File: config.mk
export PLATFORM = ihp-sg13g2
export DESIGN_NAME = cpu_lv1_protocol_monitor_flat
export DESIGN_NICKNAME = d
export VERILOG_FILES = /design/src/rtl/cpu_lv1_mon_pkg.sv /design/src/rtl/cpu_lv1_protocol_monitor_if.sv /design/src/rtl/cpu_lv1_core_tracker.sv /design/src/rtl/cpu_lv1_protocol_monitor.sv /design/src/flat_wrapper.sv
export SDC_FILE = /design/constraint.sdc
export NUM_CORES = 1
export LEC_CHECK = 0
export CAP_MARGIN = 15
export CORE_MARGIN = 25
export CORE_UTILIZATION = 60
export DETAILED_ROUTE_END_ITERATION = 10
export DONT_BUFFER_PORTS = 1
export GPL_ROUTABILITY_DRIVEN = 0
export PLACE_DENSITY_LB_ADDON = 0.05
export SYNTH_ARGS = -nofsm -noshare
export SYNTH_HDL_FRONTEND = slang
export SYNTH_SLANG_ARGS = --single-unit
File: constraint.sdc
create_clock -name clk -period 3.75 [get_ports clk]
set_input_delay 0.1875 -clock clk [delete_from_list [all_inputs] [get_ports clk]]
set_output_delay 0.1875 -clock clk [all_outputs]
set_load 0.005 [all_outputs]
File: src/rtl/cpu_lv1_mon_pkg.sv
// Shared types and constants for the CPU-to-L1 protocol monitor.
// Also provides the helper that sizes the per-core wait counter.
package cpu_lv1_mon_pkg;

   typedef enum logic [2:0] {
      IDLE,
      RD_WAIT,
      WR_WAIT,
      DONE_WAIT,
      TO_HOLD
   } mon_state_t;

   localparam int unsigned DEF_READ_TIMEOUT  = 80;
   localparam int unsigned DEF_WRITE_TIMEOUT = 90;

   // Wide enough to hold the larger of the two timeouts.
   function automatic int unsigned wait_cnt_width(input int unsigned rd_to,
                                                  input int unsigned wr_to);
      int unsigned max_to;
      max_to = (rd_to > wr_to) ? rd_to : wr_to;
      return $clog2(max_to + 1);
   endfunction

endpackage

File: src/rtl/cpu_lv1_protocol_monitor_if.sv
// CPU/L1 request bundle and proc req/gnt vectors observed by the monitor.
// The master side drives every signal; the slave side only observes.
interface cpu_lv1_protocol_monitor_if #(
   parameter int unsigned NUM_CORES = 4,
   parameter int unsigned ADDR_WID  = 32
) ();

   logic [NUM_CORES-1:0]          cpu_rd;
   logic [NUM_CORES-1:0]          cpu_wr;
   logic [NUM_CORES-1:0]          cpu_wr_done;
   logic [NUM_CORES-1:0]          data_in_bus_cpu_lv1;
   logic [NUM_CORES*ADDR_WID-1:0] addr_bus_cpu_lv1;
   logic [NUM_CORES-1:0]          bus_lv1_lv2_req_proc;
   logic [NUM_CORES-1:0]          bus_lv1_lv2_gnt_proc;

   modport master (
      output cpu_rd,
      output cpu_wr,
      output cpu_wr_done,
      output data_in_bus_cpu_lv1,
      output addr_bus_cpu_lv1,
      output bus_lv1_lv2_req_proc,
      output bus_lv1_lv2_gnt_proc
   );

   modport slave (
      input cpu_rd,
      input cpu_wr,
      input cpu_wr_done,
      input data_in_bus_cpu_lv1,
      input addr_bus_cpu_lv1,
      input bus_lv1_lv2_req_proc,
      input bus_lv1_lv2_gnt_proc
   );

endinterface

File: src/rtl/cpu_lv1_core_tracker.sv
// Per-core transaction tracker: FSM, wait counter, address latch,
// completion counter and sticky per-core error flags.
module cpu_lv1_core_tracker
   import cpu_lv1_mon_pkg::*;
#(
   parameter int unsigned ADDR_WID      = 32,
   parameter int unsigned READ_TIMEOUT  = DEF_READ_TIMEOUT,
   parameter int unsigned WRITE_TIMEOUT = DEF_WRITE_TIMEOUT,
   parameter int unsigned CNT_WID       = 16
) (
   input  logic                clk,
   input  logic                rst_n,
   input  logic                cpu_rd,
   input  logic                cpu_wr,
   input  logic                cpu_wr_done,
   input  logic                data_in_bus_cpu_lv1,
   input  logic [ADDR_WID-1:0] addr,
   input  logic                clr_err,
   output logic                busy,
   output logic                err_timeout,
   output logic                err_rdwr,
   output logic                err_proto,
   output logic                err_any_next,
   output logic [CNT_WID-1:0]  txn_done_cnt
);

   localparam int unsigned WAIT_WID = wait_cnt_width(READ_TIMEOUT, WRITE_TIMEOUT);
   localparam logic [WAIT_WID-1:0] RD_LAST  = WAIT_WID'(READ_TIMEOUT - 1);
   localparam logic [WAIT_WID-1:0] WR_LAST  = WAIT_WID'(WRITE_TIMEOUT - 1);
   localparam logic [WAIT_WID-1:0] WAIT_MAX = '1;

   mon_state_t          state_q, state_d;
   logic [WAIT_WID-1:0] wait_q, wait_d;
   logic [ADDR_WID-1:0] addr_q, addr_d;
   logic [CNT_WID-1:0]  cnt_q, cnt_d;
   logic                to_q, to_d;
   logic                rdwr_q, rdwr_d;
   logic                proto_q, proto_d;
   logic                set_to, set_proto;

   logic                is_rd, done, req_ok;
   logic [WAIT_WID-1:0] last;

   assign is_rd  = (state_q == RD_WAIT);
   assign done   = is_rd ? data_in_bus_cpu_lv1 : cpu_wr_done;
   assign req_ok = is_rd ? (cpu_rd && !cpu_wr) : (cpu_wr && !cpu_rd);
   assign last   = is_rd ? RD_LAST : WR_LAST;

   always_comb begin
      state_d   = state_q;
      wait_d    = wait_q;
      addr_d    = addr_q;
      cnt_d     = cnt_q;
      set_to    = 1'b0;
      set_proto = 1'b0;
      unique case (state_q)
         IDLE: begin
            if (cpu_rd && !cpu_wr) begin
               state_d = RD_WAIT;
               wait_d  = '0;
               addr_d  = addr;
            end else if (cpu_wr && !cpu_rd) begin
               state_d = WR_WAIT;
               wait_d  = '0;
               addr_d  = addr;
            end
         end
         RD_WAIT, WR_WAIT: begin
            if (wait_q != WAIT_MAX) begin
               wait_d = wait_q + 1'b1;
            end
            // Completion wins over both protocol and timeout checks.
            if (done) begin
               state_d = DONE_WAIT;
               cnt_d   = cnt_q + 1'b1;
            end else if (!req_ok || (addr != addr_q)) begin
               state_d   = IDLE;
               set_proto = 1'b1;
            end else if (wait_q == last) begin
               state_d = TO_HOLD;
               set_to  = 1'b1;
            end
         end
         DONE_WAIT, TO_HOLD: begin
            if (!cpu_rd && !cpu_wr) begin
               state_d = IDLE;
            end
         end
         default: state_d = IDLE;
      endcase
   end

   // A fresh violation in the clearing cycle keeps its flag set.
   assign to_d    = (to_q & ~clr_err) | set_to;
   assign rdwr_d  = (rdwr_q & ~clr_err) | (cpu_rd & cpu_wr);
   assign proto_d = (proto_q & ~clr_err) | set_proto;

   always_ff @(posedge clk or negedge rst_n) begin
      if (!rst_n) begin
         state_q <= IDLE;
         wait_q  <= '0;
         addr_q  <= '0;
         cnt_q   <= '0;
         to_q    <= 1'b0;
         rdwr_q  <= 1'b0;
         proto_q <= 1'b0;
      end else begin
         state_q <= state_d;
         wait_q  <= wait_d;
         addr_q  <= addr_d;
         cnt_q   <= cnt_d;
         to_q    <= to_d;
         rdwr_q  <= rdwr_d;
         proto_q <= proto_d;
      end
   end

   assign busy         = (state_q == RD_WAIT) || (state_q == WR_WAIT);
   assign err_timeout  = to_q;
   assign err_rdwr     = rdwr_q;
   assign err_proto    = proto_q;
   assign err_any_next = to_d | rdwr_d | proto_d;
   assign txn_done_cnt = cnt_q;

endmodule

File: src/rtl/cpu_lv1_protocol_monitor.sv
// Passive CPU-to-L1 protocol monitor: one tracker per core plus global
// proc-grant sanity checks and a registered any-error summary.
module cpu_lv1_protocol_monitor
   import cpu_lv1_mon_pkg::*;
#(
   parameter int unsigned NUM_CORES     = 4,
   parameter int unsigned ADDR_WID      = 32,
   parameter int unsigned READ_TIMEOUT  = DEF_READ_TIMEOUT,
   parameter int unsigned WRITE_TIMEOUT = DEF_WRITE_TIMEOUT,
   parameter int unsigned CNT_WID       = 16
) (
   input  logic                         clk,
   input  logic                         rst_n,
   cpu_lv1_protocol_monitor_if.slave    mon,
   input  logic                         clr_err,
   output logic [NUM_CORES-1:0]         busy,
   output logic [NUM_CORES-1:0]         err_timeout,
   output logic [NUM_CORES-1:0]         err_rdwr,
   output logic [NUM_CORES-1:0]         err_proto,
   output logic                         err_multi_gnt,
   output logic                         err_gnt_no_req,
   output logic                         any_err,
   output logic [NUM_CORES*CNT_WID-1:0] txn_done_cnt
);

   logic [NUM_CORES-1:0] core_any_next;

   for (genvar i = 0; i < NUM_CORES; i++) begin : g_core
      cpu_lv1_core_tracker #(
         .ADDR_WID      (ADDR_WID),
         .READ_TIMEOUT  (READ_TIMEOUT),
         .WRITE_TIMEOUT (WRITE_TIMEOUT),
         .CNT_WID       (CNT_WID)
      ) u_tracker (
         .clk                 (clk),
         .rst_n               (rst_n),
         .cpu_rd              (mon.cpu_rd[i]),
         .cpu_wr              (mon.cpu_wr[i]),
         .cpu_wr_done         (mon.cpu_wr_done[i]),
         .data_in_bus_cpu_lv1 (mon.data_in_bus_cpu_lv1[i]),
         .addr                (mon.addr_bus_cpu_lv1[i*ADDR_WID +: ADDR_WID]),
         .clr_err             (clr_err),
         .busy                (busy[i]),
         .err_timeout         (err_timeout[i]),
         .err_rdwr            (err_rdwr[i]),
         .err_proto           (err_proto[i]),
         .err_any_next        (core_any_next[i]),
         .txn_done_cnt        (txn_done_cnt[i*CNT_WID +: CNT_WID])
      );
   end

   logic multi_q, multi_d;
   logic gnr_q, gnr_d;
   logic any_q, any_d;

   always_comb begin
      multi_d = (multi_q & ~clr_err) | !$onehot0(mon.bus_lv1_lv2_gnt_proc);
      gnr_d   = (gnr_q & ~clr_err)
              | (|(mon.bus_lv1_lv2_gnt_proc & ~mon.bus_lv1_lv2_req_proc));
      // Built from next-state flags so any_err lines up with the flags.
      any_d   = (|core_any_next) | multi_d | gnr_d;
   end

   always_ff @(posedge clk or negedge rst_n) begin
      if (!rst_n) begin
         multi_q <= 1'b0;
         gnr_q   <= 1'b0;
         any_q   <= 1'b0;
      end else begin
         multi_q <= multi_d;
         gnr_q   <= gnr_d;
         any_q   <= any_d;
      end
   end

   assign err_multi_gnt  = multi_q;
   assign err_gnt_no_req = gnr_q;
   assign any_err        = any_q;

endmodule

File: src/flat_wrapper.sv
// flat-port wrapper written by rule: the top's interface ports become plain ports
module cpu_lv1_protocol_monitor_flat import cpu_lv1_mon_pkg::*;
#(
   parameter int unsigned NUM_CORES     = 4,
   parameter int unsigned ADDR_WID      = 32,
   parameter int unsigned READ_TIMEOUT  = DEF_READ_TIMEOUT,
   parameter int unsigned WRITE_TIMEOUT = DEF_WRITE_TIMEOUT,
   parameter int unsigned CNT_WID       = 16
)
  (clk, rst_n, clr_err, busy, err_timeout, err_rdwr, err_proto, err_multi_gnt, err_gnt_no_req, any_err, txn_done_cnt, mon_cpu_rd, mon_cpu_wr, mon_cpu_wr_done, mon_data_in_bus_cpu_lv1, mon_addr_bus_cpu_lv1, mon_bus_lv1_lv2_req_proc, mon_bus_lv1_lv2_gnt_proc);
  cpu_lv1_protocol_monitor_if #(.NUM_CORES(NUM_CORES), .ADDR_WID(ADDR_WID)) mon_i ();
  input  logic clk;
  input  logic rst_n;
  input  logic clr_err;
  output logic [NUM_CORES-1:0] busy;
  output logic [NUM_CORES-1:0] err_timeout;
  output logic [NUM_CORES-1:0] err_rdwr;
  output logic [NUM_CORES-1:0] err_proto;
  output logic err_multi_gnt;
  output logic err_gnt_no_req;
  output logic any_err;
  output logic [NUM_CORES*CNT_WID-1:0] txn_done_cnt;
  input wire logic [$bits(mon_i.cpu_rd)-1:0] mon_cpu_rd;
  input wire logic [$bits(mon_i.cpu_wr)-1:0] mon_cpu_wr;
  input wire logic [$bits(mon_i.cpu_wr_done)-1:0] mon_cpu_wr_done;
  input wire logic [$bits(mon_i.data_in_bus_cpu_lv1)-1:0] mon_data_in_bus_cpu_lv1;
  input wire logic [$bits(mon_i.addr_bus_cpu_lv1)-1:0] mon_addr_bus_cpu_lv1;
  input wire logic [$bits(mon_i.bus_lv1_lv2_req_proc)-1:0] mon_bus_lv1_lv2_req_proc;
  input wire logic [$bits(mon_i.bus_lv1_lv2_gnt_proc)-1:0] mon_bus_lv1_lv2_gnt_proc;
  assign mon_i.cpu_rd = mon_cpu_rd;
  assign mon_i.cpu_wr = mon_cpu_wr;
  assign mon_i.cpu_wr_done = mon_cpu_wr_done;
  assign mon_i.data_in_bus_cpu_lv1 = mon_data_in_bus_cpu_lv1;
  assign mon_i.addr_bus_cpu_lv1 = mon_addr_bus_cpu_lv1;
  assign mon_i.bus_lv1_lv2_req_proc = mon_bus_lv1_lv2_req_proc;
  assign mon_i.bus_lv1_lv2_gnt_proc = mon_bus_lv1_lv2_gnt_proc;
  cpu_lv1_protocol_monitor #(.NUM_CORES(NUM_CORES), .ADDR_WID(ADDR_WID), .READ_TIMEOUT(READ_TIMEOUT), .WRITE_TIMEOUT(WRITE_TIMEOUT), .CNT_WID(CNT_WID)) u_core (.clk(clk), .rst_n(rst_n), .mon(mon_i), .clr_err(clr_err), .busy(busy), .err_timeout(err_timeout), .err_rdwr(err_rdwr), .err_proto(err_proto), .err_multi_gnt(err_multi_gnt), .err_gnt_no_req(err_gnt_no_req), .any_err(any_err), .txn_done_cnt(txn_done_cnt));
endmodule
==> metrics, run 1 <==
outcome=finished, final reports clean; clock root buffer=buf_8; critical path type=reg2reg; GRT Total Usage=0.0849; Die H=243 µm; Tcrit/Tclk final=0.475; FF-to-FF Start=u_core.g_core[1].u_tracker.state_q[0]$_DFFE_PN0P_; die area=roughly 59000 µm²; # diodes=0; Top Ports=approximately 240; clock transition at the registers of the reported paths=about 20 ps; Syn Area/Cell=roughly 20 µm²; cell area power density=a little under 400 nW/µm²; Mapped Cells=around 1100; Crit path arrival time=roughly 1900 ps; dpl cell area=21900 µm²; top cells by area, synth=dfrbpq_1, mux2_1, xnor2_1, xor2_1, nand4_1; number of distinct library cells after synthesis=34; Max Freq=approximately 560 MHz; Slew Limit Fails=0; final WL=39100 µm; top cell type's share of synthesized area=0.541; Initial Util=0.615; CTS tree=built; first-pass GRT wire length=a little under 60000 µm; synthesized cell area=roughly 22000 µm²; Crit. End Element=flop; initial antenna violation count=0; Synth Flop Type=dfrbpq_1; WL Metal2=between 20000 and 25000 µm; list of most frequent post-synthesis cells=dfrbpq_1, mux2_1, xnor2_1, xor2_1, nand2_1; fin cells=between 1000 and 1500; CTS max path bufs=3; Seq/Total Area, Yosys=0.541; num tapcells=0; Worst-Margin Slew=between 500 and 600 ps; dpl cells=around 1100; row count=50; via-per-instance ratio=roughly 6.7; via count=~7700; final clock skew=around 7.7 ps; reg2reg path depth=8; design area=24000 µm²; worst min-delay path category=in2async; Worst Path Max Fanout=8; # setup viols final=0; Initial DRT Pass Iterations=4; gr ovfl total=0; WL Metal3=18600 µm; relative slew slack=0.799; Warnings, synthesis=1; largest net degree at the start of global routing=approximately 250; DRC violations left=0; Post-Route Setup TNS=0 ps; total CTS buffers=40; ANT nets after route=0; area leader, netlist=dfrbpq_1; CTS Sinks=approximately 250; Iteration-0 DRC Markers=360; share of cells above drive strength 1=0.0420; pins over their fanout limit=0; Layout Nets=around 1300; Skew-Pair Late Insertion Delay=290 ps; Tmin final=1780 ps; Final Hold Fails=0; Startpoint Class=flop; max_cap viols=0; P_leak=approximately 0.94 µW; die width=between 200 and 250 µm; worst reg2reg setup slack=1970 ps; unrepaired setup endpoints after global routing=false; # port buffers=0; core area=between 30000 and 40000 µm²; fin util=0.659; VDD IR max=approximately 5.7 mV; Synth Register Bits=~250; syn_nets=around 1300; DR WL/cell=about 34 µm; H-tree lvl count=3; count leader, synth=dfrbpq_1; reg2reg end=u_core.g_core[1].u_tracker.state_q[0]$_DFFE_PN0P_; Synth-to-Final Area Change=7.13%; WL Metal4=about 420 µm; CP required=slightly below 4000 ps; dpl hpwl=29600 µm; number of global-route vias before repair=approximately 8000
==> cells in the final DEF (no fill, tap or decap), types with 31 or more instances in the layout <==
master,netlist,final
buf_16,2,32
dfrbpq_1,247,247
inv_1,46,47
mux2_1,136,136
nand2_1,63,63
nand2b_1,31,31
nand4_1,48,48
nor2_1,45,45
o21ai_1,54,54
xnor2_1,123,123
xor2_1,72,72
==> routing by layer <==
layer	GRT usage	vias to the layer above	part of all wire
Metal5	0	-	0.00015
Metal4	0	2	0.011
Metal3	0.144	62	0.48
Metal2	0.201	3554	0.51
Metal1	-	4061	-
==> worst max-delay path: stages, from the launching register on <==
cell	delay, ps
dfrbpq_1	190
buf_1	160
inv_1	110
nor3_1	210
mux2_1	210
nor4_1	400
nor4_1	200
o21ai_1	120
nand2_1	60
==> power by group <==
part	switching [µW]	total [µW]	internal [µW]
clock network	731	2150	1410
registers	494	5380	4880
logic	779	1910	1130
total	2000	9430	7420
==> sequential cells by signal, indices dropped and copies added, names as in the netlist <==
signal	cells
u_core.g_core.u_tracker.addr_q	128
u_core.g_core.u_tracker.txn_done_cnt	64
u_core.g_core.u_tracker.wait_q	28
u_core.g_core.u_tracker.state_q	12
u_core.g_core.u_tracker.err_proto	4
u_core.g_core.u_tracker.err_rdwr	4
u_core.g_core.u_tracker.err_timeout	4
u_core.any_err	1
u_core.err_gnt_no_req	1
u_core.err_multi_gnt	1
==> worst max path at each step <==
stage                                                 startpoint                                                       to  slack (ps)
6_report       u_core.g_core[1].u_tracker.state_q[0]$_DFFE_PN0P_        u_core.g_core[1].u_tracker.state_q[0]$_DFFE_PN0P_        1970
2_1_floorplan  u_core.g_core[2].u_tracker.state_q[0]$_DFFE_PN0P_  u_core.g_core[2].u_tracker.txn_done_cnt[15]$_DFFE_PN0P_        2190
4_1_cts        u_core.g_core[1].u_tracker.state_q[0]$_DFFE_PN0P_        u_core.g_core[1].u_tracker.state_q[0]$_DFFE_PN0P_        2020
3_3_place_gp   u_core.g_core[1].u_tracker.state_q[0]$_DFFE_PN0P_        u_core.g_core[1].u_tracker.state_q[0]$_DFFE_PN0P_        2020
5_1_grt        u_core.g_core[1].u_tracker.state_q[0]$_DFFE_PN0P_        u_core.g_core[1].u_tracker.state_q[0]$_DFFE_PN0P_        1820
3_5_place_dp   u_core.g_core[1].u_tracker.state_q[0]$_DFFE_PN0P_        u_core.g_core[1].u_tracker.state_q[0]$_DFFE_PN0P_        2040
==> stage by stage <==
| stage | power (µW) | hold WS (ps) | setup slack (ps) |
|---|---|---|---|
| 4_1_cts | 9470 | 4.66 | 2020 |
| 2_1_floorplan | 6970 | 263 | 2190 |
| 3_5_place_dp | 7300 | 279 | 2040 |
| 5_1_grt | 9840 | 0.432 | 1820 |
| 3_3_place_gp | 7250 | 271 | 2020 |
| 6_report | 9430 | 29.2 | 1970 |
==> cells by family (layout without fill, tap and decap cells) <==
group / count (synthesis) / after routing / share of synthesized area
AO/OA/AOI/OAI: 111 / 111 / 0.0493
buffers and inverters: 110 / 134 / 0.0380
multiplexers: 136 / 136 / 0.110
XOR/XNOR: 195 / 195 / 0.127
flip-flops: 247 / 247 / 0.541
AND/OR/NAND/NOR: 321 / 321 / 0.135
==> area by class of cell <==
class | count | area (µm²)
timing repair buffer | 46 | 524
sequential | 247 | 12100
fill | 1642 | 12400
clock buffer | 41 | 1660
inverter | 46 | 250
multi-input combinational | 763 | 9410
clock inverter | 1 | 5.44
==> timing repair <==
action / in CTS / in global routing
hold buffers: 1 / 20
setup buffers: 0 / 0
gates resized for setup: 0 / 0
endpoints found under the hold margin: 1 / 20
Power figures use the tool's default switching activity.
==> inputs of run 2 (changes only) <==
--- a/config.mk
+++ b/config.mk
@@ -7,7 +7,7 @@
 export LEC_CHECK = 0
 export CAP_MARGIN = 15
 export CORE_MARGIN = 25
-export CORE_UTILIZATION = 60
+export CORE_UTILIZATION = 56
 export DETAILED_ROUTE_END_ITERATION = 10
 export DONT_BUFFER_PORTS = 1
 export GPL_ROUTABILITY_DRIVEN = 0
==> constraint.sdc (replaced) <==
create_clock -name clk -period 1.59 [get_ports clk]
set_input_delay 0.0795 -clock clk [delete_from_list [all_inputs] [get_ports clk]]
set_output_delay 0.0795 -clock clk [all_outputs]
set_load 0.005 [all_outputs]
==> run 2 against run 1 <==
The flow now finishes with violations (negative hold slack). Register-to-register slack lost 1900 ps. Non-clock buffer count grew 155. First-iteration DRC count grew 23%. Fmax grew 20%. Global-route usage grew 0.53 points. Setup slack lost 1900 ps. Core utilization grew 1.3 points. Critical path type unchanged. Critical endpoint is now u_core.any_err$_DFF_PN0_.
==> metrics, run 2 (same netlist as run 1, synthesis figures left out) <==
# setup viols final=0; CTS Sinks=around 250; H-tree lvl count=3; max reg flops=around 130; die area=roughly 62000 µm²; Tcrit/Tclk final=0.936; Critical Path Start=u_core.g_core[0].u_tracker.addr_q[2]$_DFFE_PN0P_; CTS max path bufs=3; DR WL/cell=33.0 µm; most common cell after layout, fill and taps aside=dfrbpq_1; Startpoint Class=flop; number of global-route vias before repair=around 9000; # diodes=0; dpl hpwl=approximately 30000 µm; initial antenna violation count=0; Initial DRT Pass Iterations=4; Max Freq=around 670 MHz; Top Ports=238; largest net degree at the start of global routing=~250; Design Power=~23000 µW; cell area power density=roughly 860 nW/µm²; via-per-instance ratio=approximately 6.3; fillers=1657; GRT Total Usage=0.0902; ANT nets after route=0; worst min-delay path category=in2async; Largest Register=u_core.g_core.u_tracker.addr_q; Worst-Margin Slew=between 400 and 500 ps; Worst Path Max Fanout=2; Crit. End Element=flop; total CTS buffers=40; VDD IR max=~12 mV; core area=slightly below 40000 µm²; clock root buffer=buf_8; Layout Nets=roughly 1500; die width=250 µm; final WL=roughly 43000 µm; max_cap viols=0; Synth-to-Final Area Change=17.6%; Iteration-0 DRC Markers=441; P_leak=a little over 1 µW; critical path type=reg2reg; DRC violations left=0; num tapcells=0; Initial Util=0.571; relative slew slack=0.821; fin util=0.672; clock transition at the registers of the reported paths=roughly 30 ps; CTS tree=built; final clock skew=14.3 ps; unrepaired setup endpoints after global routing=true; gr ovfl total=0; share of cells above drive strength 1=0.0516; first-pass GRT wire length=65100 µm; row count=52; dpl cell area=roughly 22000 µm²; Crit path arrival time=roughly 1700 ps; Slew Limit Fails=0; via count=around 8200; Final Hold Fails=21; failing checks=negative hold slack; pins over their fanout limit=0; worst hold slack=-75.4 ps; outcome=finished, violations left; # port buffers=0; CP required=around 1800 ps; Skew-Pair Late Insertion Delay=around 290 ps; FF-to-FF Start=u_core.g_core[0].u_tracker.addr_q[2]$_DFFE_PN0P_; Tmin final=1490 ps; design area=~26000 µm²; most frequent cells in the layout=dfrbpq_1, dlygate4sd3_1, mux2_1; Die H=roughly 250 µm
[run 2: final cells by class]
type                       instances  area [µm²]  area share
inverter                          46         250     0.00952
sequential                       247       12100       0.460
clock buffer                      41        1660      0.0633
multi-input combinational        763        9450       0.359
clock inverter                     1        5.44    0.000207
timing repair buffer             201        2820       0.107
[run 2: timing repair]
action | CTS | global route
hold buffers | 145 | 0
setup buffers | 0 | 2
endpoints found under the hold margin | 148 | 0
resized for setup | 1 | 7
pin swaps | 0 | 11
setup endpoints to repair | 1 | 9
[run 2: final timing paths]
kind                                                                           end  slack (ps)  cells after the start
max                                                       u_core.any_err$_DFF_PN0_         100                      7
min                        u_core.g_core[3].u_tracker.txn_done_cnt[10]$_DFFE_PN0P_         -80                      0
max reg2reg                                               u_core.any_err$_DFF_PN0_         100                      7
min reg2reg                       u_core.g_core[0].u_tracker.wait_q[6]$_DFFE_PN0P_         290                      2
max in group asynchronous  u_core.g_core[3].u_tracker.txn_done_cnt[14]$_DFFE_PN0P_        1190                      1
min in group clk                     u_core.g_core[1].u_tracker.err_rdwr$_DFF_PN0_          30                      2
[run 2: report_power, final]
part           internal (µW)  switching (µW)  total, µW
Combinational           2920            1950       4870
Sequential             11500            1140      12700
Clock                   3340            1760       5090
Total                  17800            4840      22600
[run 2: critical path: stages, from the launching register on]
cell	delay, ps
dfrbpq_1	190
xnor2_1	90
nand4_1	200
nor4_2	260
nand4_1	160
a21oi_1	170
and4_1	190
nand4_1	100
[run 2: layer usage]
layer   track usage  vias up  wire (µm)
Metal5            0        -          0
Metal4     0.000279        0        588
Metal2        0.220     3775      23000
Metal3        0.148       77      19300
Metal1            -     4386          -
[run 2: stage by stage]
step | std cells | setup WS [ps] | TNS (ps)
detailed placement | 1110 | -65.2 | -65.2
CTS | 1297 | 29.9 | 0
floorplan | 1120 | 31.6 | 0
global placement | 1110 | -20.8 | -20.8
finish | 1299 | 102 | 0
global route | 1299 | -31.4 | -56.3
